===== src/rtl/regfile_arb_pkg.sv =====
// Shared types for the register-file port arbiter:
// FSM states, requester indices and the latched transaction.
package regfile_arb_pkg;

  typedef enum logic [1:0] {
    IDLE    = 2'd0,
    ACCESS  = 2'd1,
    CAPTURE = 2'd2
  } state_t;

  localparam logic REQ_CU = 1'b0;
  localparam logic REQ_LD = 1'b1;

  localparam int unsigned ARB_MAX_W = 32;

  // Widest supported command; ports are zero-extended into it
  typedef struct packed {
    logic                 we;
    logic [ARB_MAX_W-1:0] addr;
    logic [ARB_MAX_W-1:0] wdata;
  } txn_t;

endpackage


===== src/rtl/regfile_port_arbiter_rr_pick2.sv =====
// Two-input round-robin picker: on a tie the requester
// that did not win last time is chosen.
module rr_pick2
  import regfile_arb_pkg::*;
(
  input  logic [1:0] i_req,
  input  logic       i_last,
  output logic       o_idx,
  output logic       o_any
);

  always_comb begin
    o_idx = REQ_CU;
    unique case (1'b1)
      (i_req[0] & i_req[1]):  o_idx = ~i_last;
      (i_req[1] & ~i_req[0]): o_idx = REQ_LD;
      default:                o_idx = REQ_CU;
    endcase
  end

  assign o_any = |i_req;

endmodule


===== src/rtl/regfile_port_arbiter.sv =====
// Sequencer sharing the single-ported register file between the
// control unit and the loader/debug port, one transaction at a time.
module regfile_port_arbiter
  import regfile_arb_pkg::*;
#(
  parameter int unsigned ADDR_W   = 8,
  parameter int unsigned DATA_W   = 8,
  parameter int unsigned NUM_REGS = 16
) (
  input  logic              clk,
  input  logic              rst_n,
  input  logic              cu_req,
  input  logic              cu_we,
  input  logic [ADDR_W-1:0] cu_addr,
  input  logic [DATA_W-1:0] cu_wdata,
  output logic              cu_gnt,
  output logic [DATA_W-1:0] cu_rdata,
  output logic              cu_rvalid,
  input  logic              ld_req,
  input  logic              ld_we,
  input  logic [ADDR_W-1:0] ld_addr,
  input  logic [DATA_W-1:0] ld_wdata,
  output logic              ld_gnt,
  output logic [DATA_W-1:0] ld_rdata,
  output logic              ld_rvalid,
  output logic              rf_we,
  output logic              rf_re,
  output logic [ADDR_W-1:0] rf_addr,
  output logic [DATA_W-1:0] rf_wdata,
  input  logic [DATA_W-1:0] rf_rdata,
  output logic              busy,
  output logic              addr_err
);

  state_t r_state;
  txn_t   r_cmd;
  txn_t   w_win;
  logic   r_last;
  logic   r_idx;
  logic   r_inrange;

  logic   r_cu_gnt;
  logic   r_ld_gnt;
  logic   r_cu_rvalid;
  logic   r_ld_rvalid;
  logic   r_rf_we;
  logic   r_rf_re;
  logic   r_addr_err;

  logic [DATA_W-1:0] r_cu_rdata;
  logic [DATA_W-1:0] r_ld_rdata;

  logic              w_idx;
  logic              w_any;
  logic              w_inrange;
  logic [DATA_W-1:0] w_cap;
  logic              w_unused;

  rr_pick2 u_pick (
    .i_req  ({ld_req, cu_req}),
    .i_last (r_last),
    .o_idx  (w_idx),
    .o_any  (w_any)
  );

  always_comb begin
    w_win = '0;
    if (w_idx == REQ_LD) begin
      w_win.we    = ld_we;
      w_win.addr  = ARB_MAX_W'(ld_addr);
      w_win.wdata = ARB_MAX_W'(ld_wdata);
    end else begin
      w_win.we    = cu_we;
      w_win.addr  = ARB_MAX_W'(cu_addr);
      w_win.wdata = ARB_MAX_W'(cu_wdata);
    end
  end

  assign w_inrange =
    (w_win.addr < ARB_MAX_W'(NUM_REGS));

  // Out-of-range reads complete with zero data
  assign w_cap = r_inrange ? rf_rdata : '0;

  always_ff @(posedge clk or negedge rst_n) begin
    if (!rst_n) begin
      r_state     <= IDLE;
      r_cmd       <= '0;
      r_last      <= REQ_LD;
      r_idx       <= REQ_CU;
      r_inrange   <= 1'b0;
      r_cu_gnt    <= 1'b0;
      r_ld_gnt    <= 1'b0;
      r_cu_rvalid <= 1'b0;
      r_ld_rvalid <= 1'b0;
      r_rf_we     <= 1'b0;
      r_rf_re     <= 1'b0;
      r_addr_err  <= 1'b0;
      r_cu_rdata  <= '0;
      r_ld_rdata  <= '0;
    end else begin
      r_cu_gnt    <= 1'b0;
      r_ld_gnt    <= 1'b0;
      r_cu_rvalid <= 1'b0;
      r_ld_rvalid <= 1'b0;
      r_rf_we     <= 1'b0;
      r_rf_re     <= 1'b0;
      r_addr_err  <= 1'b0;
      unique case (r_state)
        IDLE: begin
          if (w_any) begin
            r_cmd      <= w_win;
            r_idx      <= w_idx;
            r_last     <= w_idx;
            r_inrange  <= w_inrange;
            r_cu_gnt   <= (w_idx == REQ_CU);
            r_ld_gnt   <= (w_idx == REQ_LD);
            r_rf_we    <= w_inrange & w_win.we;
            r_rf_re    <= w_inrange & ~w_win.we;
            r_addr_err <= ~w_inrange;
            r_state    <= ACCESS;
          end
        end
        ACCESS: begin
          r_state <= r_cmd.we ? IDLE : CAPTURE;
        end
        CAPTURE: begin
          if (r_idx == REQ_LD) begin
            r_ld_rdata  <= w_cap;
            r_ld_rvalid <= 1'b1;
          end else begin
            r_cu_rdata  <= w_cap;
            r_cu_rvalid <= 1'b1;
          end
          r_state <= IDLE;
        end
        default: r_state <= IDLE;
      endcase
    end
  end

  assign w_unused  = ^{r_cmd.addr, r_cmd.wdata};

  assign cu_gnt    = r_cu_gnt;
  assign ld_gnt    = r_ld_gnt;
  assign cu_rvalid = r_cu_rvalid;
  assign ld_rvalid = r_ld_rvalid;
  assign cu_rdata  = r_cu_rdata;
  assign ld_rdata  = r_ld_rdata;
  assign rf_we     = r_rf_we;
  assign rf_re     = r_rf_re;
  assign rf_addr   = r_cmd.addr[ADDR_W-1:0];
  assign rf_wdata  = r_cmd.wdata[DATA_W-1:0];
  assign addr_err  = r_addr_err;
  assign busy      = (r_state != IDLE);

endmodule

===== config.mk =====
export PLATFORM = asap7
export DESIGN_NAME = regfile_port_arbiter
export DESIGN_NICKNAME = d
export VERILOG_FILES = /design/src/rtl/regfile_arb_pkg.sv /design/src/rtl/regfile_port_arbiter_rr_pick2.sv /design/src/rtl/regfile_port_arbiter.sv
export SDC_FILE = /design/constraint.sdc
export NUM_CORES = 1
export LEC_CHECK = 0
export ABC_AREA = 1
export BUFFER_PORTS_ARGS = -buffer_cell BUFx2_ASAP7_75t_R
export CORE_MARGIN = 1.5
export CORE_UTILIZATION = 50
export CORNER = WC
export CTS_CLUSTER_SIZE = 20
export DETAILED_ROUTE_END_ITERATION = 16
export HOLD_SLACK_MARGIN = 8.0
export PLACE_DENSITY = 0.79
export REMOVE_ABC_BUFFERS = 1
export SETUP_SLACK_MARGIN = 20.0
export SLEW_MARGIN = 20
export SYNTH_ARGS = -nofsm -noshare
export SYNTH_HDL_FRONTEND = slang
export SYNTH_SLANG_ARGS = --single-unit

===== constraint.sdc =====
# times in ps, capacitances in fF
create_clock -name clk -period 510 [get_ports clk]
set_input_delay 25.5 -clock clk [delete_from_list [all_inputs] [get_ports clk]]
set_output_delay 25.5 -clock clk [all_outputs]
set_load 1 [all_outputs]

== After elaboration in Yosys (flattened, before gate mapping) ==
Index checks and enable logic that the tools add are counted.
Storage, ports and cells
  register bits: 45
  output and inout port bits: 40
Cells by class
  magnitude comparators: 1
  eq/ne operators: 3
  mux-type cells: 20
  bitwise logic cells: 10
  reduce and logical (&&, ||, !) cells: 6
Operators by type and width (count)
  65-bit two-way mux: 1
  32-bit by 5-bit less-than comparator with 1-bit output (second input constant): 1
  1-bit two-way mux: 14
  8-bit two-way mux: 1
  1-bit NOT: 6
  2-bit AND reduction: 3
  1-bit bitwise AND: 4
  2-bit two-way mux: 2
  2-bit case mux with 2 select lines: 1
  2-bit by 1-bit == test with 1-bit output (second input constant): 1
  2-bit == test (second input constant): 1
  2-bit logical NOT: 1
  2-bit by 1-bit != test with 1-bit output (second input constant): 1
  1-bit case mux with 2 select lines: 1
  2-bit nonzero test: 1
  2-bit OR reduction: 1

== Depth between registers and ports, before layout ==
Gate-level depths: netlist of the first run.
  word-level depth: 8
  gate-level depth with buffers: 7
  depth with buffers taken out: 7

== Cells and area by module ==
A second synthesis of the first run with hierarchy kept.
Second synthesis, totals
  cells, all modules: 255
  area, all modules: 33.957 um2
Modules (own cells, without submodules)
  regfile_port_arbiter: times used 1, cells each 252, area an instance 33.694 um2, sequential area each 17.059 um2
  rr_pick2: times used 1, cells each 3, area an instance 0.262 um2, sequential area each 0.000 um2

== Least setup slack after synthesis of the first run ==
OpenSTA, ideal clock, no wires.
  path type: register -> register
  start point: register r_last
  end point: register r_addr_err (netlist: addr_err)
  setup time: 33.2 ps
  data arrival time: 312.2 ps
  slack: 164.6 ps
  stages on the path, launching flop included: 7
  period minus slack after synthesis: 345.4 ps
  cell sequence: DFFASRHQNx1 -> OAI21x1 -> NOR2x1 -> NOR2x1 -> NOR2x2 -> NAND2x2 -> AND2x4
On the way
  word-level cells in the longest chain between the ends: 7
Ends and longest elaborated chain
  start, declared: line regfile_port_arbiter.sv:38  | logic r_last;
  start signal, assigned: line regfile_port_arbiter.sv:114  | r_last <= w_idx;
  1-bit NOT: line regfile_port_arbiter_rr_pick2.sv:15  | (i_req[0] & i_req[1]): o_idx = ~i_last;
  1-bit case mux with 2 select lines: line regfile_port_arbiter_rr_pick2.sv:14  | unique case (1'b1)
  65-bit two-way mux: line regfile_port_arbiter.sv:68  | if (w_idx == REQ_LD) begin
  32-bit by 5-bit less-than comparator with 1-bit output: line regfile_port_arbiter.sv:80  | (w_win.addr < ARB_MAX_W'(NUM_REGS));
  1-bit NOT: line regfile_port_arbiter.sv:120  | r_addr_err <= ~w_inrange;
  1-bit two-way mux: line regfile_port_arbiter.sv:111  | if (w_any) begin
  1-bit two-way mux: line regfile_port_arbiter.sv:109  | unique case (r_state)
  end signal, assigned: line regfile_port_arbiter.sv:120
  end, declared: line regfile_port_arbiter.sv:48  | logic r_addr_err;
No other way between the ends.
A chain may end at the register's enable or synchronous reset.

== Worst setup path in the final report of the first run ==
  start point: register r_state[1]
  end point: register r_cmd[64] (netlist name)
On the way
  word-level cells in the longest chain between the ends: 2
Ends and longest elaborated chain
  start, declared: line regfile_port_arbiter.sv:35  | state_t r_state;
  start signal, assigned: line regfile_port_arbiter.sv:125  | r_state <= r_cmd.we ? IDLE : CAPTURE;
  2-bit logical NOT: line regfile_port_arbiter.sv:109
  2-bit AND reduction (no source line)
  end signal, assigned: line regfile_port_arbiter.sv:112  | r_cmd <= w_win;
  end, declared: line regfile_port_arbiter.sv:36  | txn_t r_cmd;
No other way between the ends.

==> results of run 1 <==
-- metal layers --
metal / share of wire (%) / vias up / track usage (%)
M1: - / 1044 / -
M2: 35 / 1391 / 15.5
M3: 49 / 178 / 15.4
M4: 13 / 37 / 4.28
M5: 3.8 / 0 / 1.89
M6: 0 / 0 / 0
M7: 0 / - / 0
-- cells by family (layout without fill, tap and decap cells) --
family,after synthesis,after routing,synth area share (%)
buf+inv,77,205,13.0
other cells,1,45,0.134
compound gates,54,54,15.4
flops,45,45,52.1
simple gates,69,69,19.4
-- synth_stat cells, types with 2 or more instances --
cell / count / area share [%]
AND2x2_ASAP7_75t_R: 18 / 4.8
AND3x1_ASAP7_75t_R: 32 / 8.5
AO21x1_ASAP7_75t_R: 44 / 12
AOI21x1_ASAP7_75t_R: 6 / 2.1
BUFx2_ASAP7_75t_R: 24 / 5.3
BUFx4f_ASAP7_75t_R: 2 / 0.71
DFFASRHQNx1_ASAP7_75t_R: 45 / 52
INVx1_ASAP7_75t_R: 49 / 6.5
NAND2x1_ASAP7_75t_R: 3 / 0.80
NAND2x2_ASAP7_75t_R: 2 / 0.89
NOR2x1_ASAP7_75t_R: 11 / 2.9
OAI21x1_ASAP7_75t_R: 2 / 0.71
-- metrics by stage --
step                instance area (sq um)  std cells
floorplan                            32.6        263
global placement                     40.9        411
detailed placement                   40.9        411
CTS                                  45.2        469
global route                         45.7        476
finish                               45.7        476
-- worst paths after layout --
kind | start | to | slack [ps] | cells past startpoint
hold reg to reg | r_cmd[64] | r_cmd[64] | 82 | 1
setup reg to reg | r_state[1] | r_cmd[64] | 95 | 7
min in group asynchronous | rst_n | r_last | 15 | 5
hold / removal | ld_addr[4] | rf_re | 10 | 5
setup / recovery | r_state[1] | r_cmd[64] | 95 | 7
max in group asynchronous | rst_n | rf_addr[6] | 373 | 5
-- what timing repair did --
item	CTS	global route
endpoints found under the hold margin	67	7
hold buffers	50	7
gates resized for setup	0	0
setup buffers	0	0
-- worst min-delay path, delay by kind of cell --
kind | cells | cell delay (ps)
buffers and inverters | 1 | 20
and+or+nand+nor | 4 | 80
-- registers in the layout (all words and copies together) (netlist names) --
signal,flops
addr_err,1
cu_gnt,1
cu_rdata,8
cu_rvalid,1
ld_gnt,1
ld_rdata,8
ld_rvalid,1
r_cmd,1
r_idx,1
r_inrange,1
r_last,1
r_state,2
rf_addr,8
rf_re,1
rf_wdata,8
rf_we,1
-- where the power goes --
group	total, mW	switching [mW]	internal, mW
sequential	0.135	0.0125	0.122
clock	0.0418	0.0271	0.0146
combinational	0.177	0.0884	0.0886
-- area by class of cell --
class / count / area, sq um
timing repair buffer: 147 / 10.7
sequential: 45 / 17.1
inverter: 50 / 2.20
multi-input combinational: 123 / 11.4
tie: 45 / 1.97
clock buffer: 6 / 0.539
tap: 58 / 1.69
fill: 337 / 17.3
clock inverter: 2 / 0.160
==> tab_implementation.tex, run 1 <==
\begin{tabular}{lr}
\hline
Metric & Value \\
\hline
\multicolumn{2}{l}{\textbf{Status}} \\
Status & finished clean \\
\multicolumn{2}{l}{\textbf{Drt}} \\
DR DRC count & 0 \\
Routed WL & 762 um \\
Via count of the routed design & approximately 2700 \\
DRT M2 WL & 263 um \\
Wire length on M4 & 99 um \\
Iter 0 DRT Violations & 89 \\
Router iterations before antenna repair & 3 \\
M3 layer wire length in the routed design & 370 um \\
Post-detailed-route wirelength per cell & 1.60 um \\
Detailed-route vias per instance & around 5.6 \\
Remaining number of nets flagged by the antenna check after routing & 0 \\
\multicolumn{2}{l}{\textbf{Timing}} \\
Worst slew margin relative to its limit & a little under a third \\
Worst clock skew & 9.28 ps \\
Post-route setup TNS & 0 ps \\
Final setup fails & 0 \\
Fin Hold WS & 10.4 ps \\
Slew @ Worst Pin & 220 ps \\
Final critical-path setup slack & 94.6 ps \\
Final hold vios & 0 \\
Clock period minus final worst setup slack & approximately 420 ps \\
Setup repair after global routing missed its margin & false \\
Achievable frequency & around 2400 MHz \\
Final worst path period share & 81.5\% \\
Slew Viols, Final & 0 \\
\multicolumn{2}{l}{\textbf{Layout}} \\
Final design utilization & 72.6\% \\
Most common cell after layout, fill and taps aside & BUFx2\_ASAP7\_75t\_R \\
Number of antenna repair diodes & 0 \\
Area grow syn2layout & 39.6\% \\
Commonest cells after routing, fill and taps aside & BUFx2\_ASAP7\_75t\_R (152), INVx1\_ASAP7\_75t\_R (49), DFFASRHQNx1\_ASAP7\_75t\_R (45), TIEHIx1\_ASAP7\_75t\_R (45), AO21x1\_ASAP7\_75t\_R (44) \\
Ratio of cells with drive above 1 in the final layout & roughly 43\% \\
Nets & 463 \\
\multicolumn{2}{l}{\textbf{GRT}} \\
First-pass GRT wire length & 1210 um \\
Overall routing resource usage & 7.61\% \\
Vias in the first global route & 2590 \\
GRT overflow & 0 \\
Largest net degree at the start of global routing & 34 \\
\multicolumn{2}{l}{\textbf{Min path}} \\
Kind of path behind the tightest hold check & input port to register \\
\multicolumn{2}{l}{\textbf{Critical path}} \\
Critical Path End Type & register \\
WP data arrival & 467 ps \\
Required time of the critical path & around 560 ps \\
CP Launch Type & register \\
Buffers and inverters on the worst path & 3 \\
Slowest stage cell on the critical path & DFFASRHQNx1\_ASAP7\_75t\_R \\
Category of the critical setup timing path & register to register \\
Most common cell on crit path & BUFx2\_ASAP7\_75t\_R \\
Critical path peak fanout & 21 \\
Top Family by Delay on Critical Path & buffers and inverters \\
Chain of cells forming the critical path & NAND2x2 > INVx2 > OAI21x1 > BUFx2 > NOR3x1 > BUFx2 > AOI21x1 \\
Crit path largest cell delay & 125 ps \\
\multicolumn{2}{l}{\textbf{CTS}} \\
CTS sink cnt & 45 \\
Clock tree from TritonCTS & done \\
Clock root cell & BUFx2\_ASAP7\_75t\_R \\
Clock slew at reported path FFs & about 64 ps \\
Later-pin clock latency in the skew report & 83 ps \\
Number of H-tree branching levels & 2 \\
Maximum clock insertion buffer count & 2 \\
CTS Buf Count & 5 \\
\multicolumn{2}{l}{\textbf{Pwr}} \\
Power, Total & 0.354 mW \\
Largest voltage drop on the vdd net & $\sim$2.7 mV \\
Power density over the cells & 7750 nW/um\^{}2 \\
Leakage power of the design & 435 nW \\
\multicolumn{2}{l}{\textbf{Placement}} \\
Gpl congestion & between 0.5 and 0.6 \\
Number of buffer cells added on primary ports & 85 \\
DPL Wire Length & 536 um \\
Worst slack, placed & 110 ps \\
\multicolumn{2}{l}{\textbf{Synthesis}} \\
Post-synthesis cell count & 246 \\
Total number of yosys warnings & 1 \\
Synthesized area divided by synthesized cell count & 0.133 sq um \\
Proportion of synthesized flip-flops having asynchronous set or reset & 100\% \\
Cell Area, Synth & 32.7 sq um \\
Ys flop type & DFFASRHQNx1\_ASAP7\_75t\_R \\
Total of flip-flops plus latches after synthesis & 45 \\
Post-synthesis sequential area ratio & 52.1\% \\
Number of library cell types mapped by synthesis & 20 \\
\multicolumn{2}{l}{\textbf{Floorplanning}} \\
Die extent in x & around 11 um \\
Number of top-level pins & 86 \\
Starting density of the core & 52.0\% \\
Placeable core region & around 63 sq um \\
Cell Rows & 29 \\
Total Die Area & 123 sq um \\
Die height & 11.1 um \\
\multicolumn{2}{l}{\textbf{Run}} \\
Max-Cap Viols & 0 \\
\hline
\end{tabular}
(Power assumes the default switching activity.)
==> run 2: changes to the inputs <==
--- a/config.mk
+++ b/config.mk
@@ -8,12 +8,12 @@
 export ABC_AREA = 1
 export BUFFER_PORTS_ARGS = -buffer_cell BUFx2_ASAP7_75t_R
 export CORE_MARGIN = 1.5
-export CORE_UTILIZATION = 50
+export CORE_UTILIZATION = 47
 export CORNER = WC
 export CTS_CLUSTER_SIZE = 20
 export DETAILED_ROUTE_END_ITERATION = 16
 export HOLD_SLACK_MARGIN = 8.0
-export PLACE_DENSITY = 0.79
+export PLACE_DENSITY = 0.78
 export REMOVE_ABC_BUFFERS = 1
 export SETUP_SLACK_MARGIN = 20.0
 export SLEW_MARGIN = 20
==> constraint.sdc (replaced) <==
# times in ps, capacitances in fF
create_clock -name clk -period 350 [get_ports clk]
set_input_delay 17.5 -clock clk [delete_from_list [all_inputs] [get_ports clk]]
set_output_delay 17.5 -clock clk [all_outputs]
set_load 1 [all_outputs]
==> run 2 against run 1 <==
Against the previous run: die area is 4.7% higher; clock skew shrank 1.5 ps; cell count rose by 5.5%; wire length is 7.5% higher; first-iteration DRC count is 9.0% lower; fmax is 22% higher; sequential power grew 47%; sequential share of layout area fell by 2.0 points; non-clock buffer count rose by 24; critical path depth unchanged; critical endpoint is now addr_err.
==> tab_implementation.tex, run 2 (synthesized netlist as in run 1, its figures left out) <==
\begin{tabular}{lr}
\hline
Metric & Value \\
\hline
\multicolumn{2}{l}{\textbf{Floorplanning}} \\
Die height & 11.3 um (+2.3\%) \\
Starting density of the core & 48.6\% (-3.4 points) \\
Placeable core region & 67.4 sq um (+6.9\%) \\
Cell Rows & 30 (+3.4\%) \\
Total Die Area & 129 sq um (+4.7\%) \\
Number of top-level pins & 86 (unchanged) \\
Die extent in x & 11.3 um (+2.3\%) \\
\multicolumn{2}{l}{\textbf{Drt}} \\
Detailed-route vias per instance & 5.48 (-1.5\%) \\
DRT M2 WL & 260 um (-1.1\%) \\
M3 layer wire length in the routed design & 403 um (+8.9\%) \\
Remaining number of nets flagged by the antenna check after routing & 0 (unchanged) \\
Via count of the routed design & 2752 (+3.8\%) \\
Wire length on M4 & 124 um (+25\%) \\
Iter 0 DRT Violations & 81 (-9.0\%) \\
DR DRC count & 0 (unchanged) \\
Routed WL & 819 um (+7.5\%) \\
Post-detailed-route wirelength per cell & 1.63 um (+1.9\%) \\
Router iterations before antenna repair & 4 (+1) \\
\multicolumn{2}{l}{\textbf{Pwr}} \\
Net switching power & 0.195 mW (+52\%) \\
Sequential power share & 36.2\% (-1.9 points) \\
Net Sw Frac & 35.7\% (-0.51 points) \\
Power share of the combinational group & 52.9\% (+2.8 points) \\
Power, Total & 0.547 mW (+54\%) \\
Leakage power of the design & 479 nW (+10\%) \\
Power density over the cells & 11300 nW/um\^{}2 (+46\%) \\
Power share of the clock group & 11.0\% (-0.8 points) \\
Internal power & 0.351 mW (+56\%) \\
Largest voltage drop on the vdd net & 3.44 mV (+29\%) \\
\multicolumn{2}{l}{\textbf{Layout}} \\
Number of antenna repair diodes & 0 (unchanged) \\
Area grow syn2layout & 47.6\% \\
Nets & 487 (+5.2\%) \\
Commonest cells after routing, fill and taps aside & BUFx2\_ASAP7\_75t\_R (169), INVx1\_ASAP7\_75t\_R (45), DFFASRHQNx1\_ASAP7\_75t\_R (45), TIEHIx1\_ASAP7\_75t\_R (45), AO21x1\_ASAP7\_75t\_R (44) \\
Final cell area excluding filler cells & 48.3 sq um (+5.7\%) \\
Ratio of cells with drive above 1 in the final layout & 47.7\% (+4.9 points) \\
Most common cell after layout, fill and taps aside & BUFx2\_ASAP7\_75t\_R \\
\multicolumn{2}{l}{\textbf{Timing}} \\
Achievable frequency & 2940 MHz (+22\%) \\
Final worst path period share & 97.3\% (+16 points) \\
Slew @ Worst Pin & 147 ps (-72.8 ps) \\
Final setup fails & 0 (unchanged) \\
Clock period minus final worst setup slack & 341 ps (-74.8 ps) \\
Worst clock skew & 7.81 ps (-1.47 ps) \\
Slew Viols, Final & 0 (unchanged) \\
Final hold vios & 0 (unchanged) \\
Worst slew margin relative to its limit & 54.1\% (+23 points) \\
Setup repair after global routing missed its margin & true \\
\multicolumn{2}{l}{\textbf{CTS}} \\
CTS Buf Count & 5 (unchanged) \\
Later-pin clock latency in the skew report & 82 ps (about the same) \\
Clock tree from TritonCTS & done \\
CTS sink cnt & 45 (unchanged) \\
Clock slew at reported path FFs & 61 ps (-3 ps) \\
Clock root cell & BUFx2\_ASAP7\_75t\_R \\
Number of H-tree branching levels & 2 (unchanged) \\
Maximum clock insertion buffer count & 2 (unchanged) \\
\multicolumn{2}{l}{\textbf{GRT}} \\
Overall routing resource usage & 7.70\% (+0.093 points) \\
M2 demand-to-capacity share in global routing & 15.1\% (-0.38 points) \\
M4 usage in global routing & 4.50\% (+0.22 points) \\
Largest net degree at the start of global routing & 17 (-50\%) \\
First-pass GRT wire length & 1240 um (+2.5\%) \\
Vias in the first global route & 2713 (+4.7\%) \\
GRT overflow & 0 (unchanged) \\
Global routing usage on M3 & 15.9\% (+0.46 points) \\
Busiest layer in global routing & M3 \\
\multicolumn{2}{l}{\textbf{Critical path}} \\
Worst R2R Setup Slack & 9 ps (-85 ps) \\
Top Family by Delay on Critical Path & simple AND/OR/NAND/NOR gates \\
Required time of the critical path & 407 ps (-154 ps) \\
Critical path peak fanout & 7 (-67\%) \\
Crit path largest cell delay & 116 ps (-8 ps) \\
Critical Path End Type & register \\
Most common cell on crit path & NOR2x1\_ASAP7\_75t\_R \\
Reg-to-Reg End & addr\_err \\
Reg2Reg Launch Point & r\_last \\
CP Launch Type & register \\
Levels on crit path & 7 (unchanged) \\
Buffers and inverters on the worst path & 1 (-2) \\
Category of the critical setup timing path & register to register \\
WP data arrival & 398 ps (-69 ps) \\
Slowest stage cell on the critical path & DFFASRHQNx1\_ASAP7\_75t\_R \\
Chain of cells forming the critical path & OAI21x1 > BUFx6f > NOR2x1 > NOR2x1 > NOR2x1 > NAND2x2 > AND2x4 \\
Cells on worst reg2reg path & 7 (unchanged) \\
\multicolumn{2}{l}{\textbf{Min path}} \\
Hold Path Origin & cu\_wdata[0] \\
Hold worst-path end & rf\_wdata[0] \\
Number of cells on the worst hold path & 4 (-1) \\
Kind of path behind the tightest hold check & input port to register \\
\multicolumn{2}{l}{\textbf{Placement}} \\
Gpl congestion & 0.531 (+2.1\%) \\
DPL Wire Length & 575 um (+7.4\%) \\
Area of placed instances & 41.5 sq um (+1.5\%) \\
Number of buffer cells added on primary ports & 85 (unchanged) \\
\multicolumn{2}{l}{\textbf{Run}} \\
Max-Cap Viols & 0 (unchanged) \\
\multicolumn{2}{l}{\textbf{Status}} \\
Status & finished clean \\
\hline
\end{tabular}
[run 2: cell types whose count changed in the layout (fill, tap and decap cells not counted), sizes merged]
cell / change
BUF: +25
INV: -1
[run 2: tightest hold or removal path, cell delays in order]
cell and delay (ps):
BUFx2_ASAP7_75t_R 23, BUFx2_ASAP7_75t_R 26, AO21x1_ASAP7_75t_R 30, AO21x1_ASAP7_75t_R 30
[run 2: cell type report]
cell class              instances  area, sq um
well taps                      60         1.75
multi-input cells             123         11.7
clock buffers                   7        0.612
clock inverters                 1       0.0729
repair buffers                171         12.9
flip-flops and latches         45         17.1
tie cells                      45         1.97
inverters                      50         2.26
fillers                       358         19.0
[run 2: worst max-delay path by stage]
| stage | from | endpoint | slack, ps |
|---|---|---|---|
| global placement | r_last | rf_we | 2 |
| finish | r_last | addr_err | 9 |
| global route | r_last | addr_err | -0.1 |
| CTS | r_last | addr_err | 0.5 |
| detailed placement | r_last | rf_we | 0.5 |
| floorplan | r_state[0] | rf_wdata[7] | -117 |
[run 2: per-stage QoR]
| stage | hold slack, ps | utilization (%) | setup TNS, ps | cells | setup WS, ps |
|---|---|---|---|---|---|
| detailed placement | 39.6 | 61.5 | 0 | 420 | 0.465 |
| global route | 8.54 | 71.8 | -0.128 | 502 | -0.128 |
| global placement | 38.5 | 61.5 | 0 | 420 | 1.95 |
| CTS | 8.61 | 69.7 | 0 | 489 | 0.456 |
| floorplan | -25.3 | - | -1587 | 263 | -117 |
| finish | 12.0 | 71.8 | 0 | 502 | 9.40 |
[run 2: power by group through the flow]
| stage | logic, mW | clock network [mW] | registers (mW) |
|---|---|---|---|
| after global routing | 0.305 | 0.0629 | 0.200 |
| after CTS | 0.272 | 0.0597 | 0.197 |
| after detailed placement | 0.252 | 0 | 0.201 |
| after global placement | 0.248 | 0 | 0.200 |
| after floorplan | 0.165 | 0 | 0.198 |
| final | 0.289 | 0.0599 | 0.198 |
[run 2: metal layers]
| metal | up-vias | part of all wire, % |
|---|---|---|
| M5 | 0 | 3.8 |
| M4 | 39 | 15 |
| M6 | 0 | 0 |
| M3 | 200 | 49 |
| M1 | 1092 | - |
| M2 | 1421 | 32 |
| M7 | - | 0 |
[run 2: what timing repair did]
| action | in CTS | in global routing |
|---|---|---|
| pin swaps | 1 | 2 |
| hold buffers | 59 | 6 |
| setup buffers | 2 | 6 |
| endpoints found under the setup margin | 36 | 34 |
| endpoints found under the hold margin | 50 | 5 |
| resized for setup | 14 | 9 |
| gates cloned | 0 | 2 |
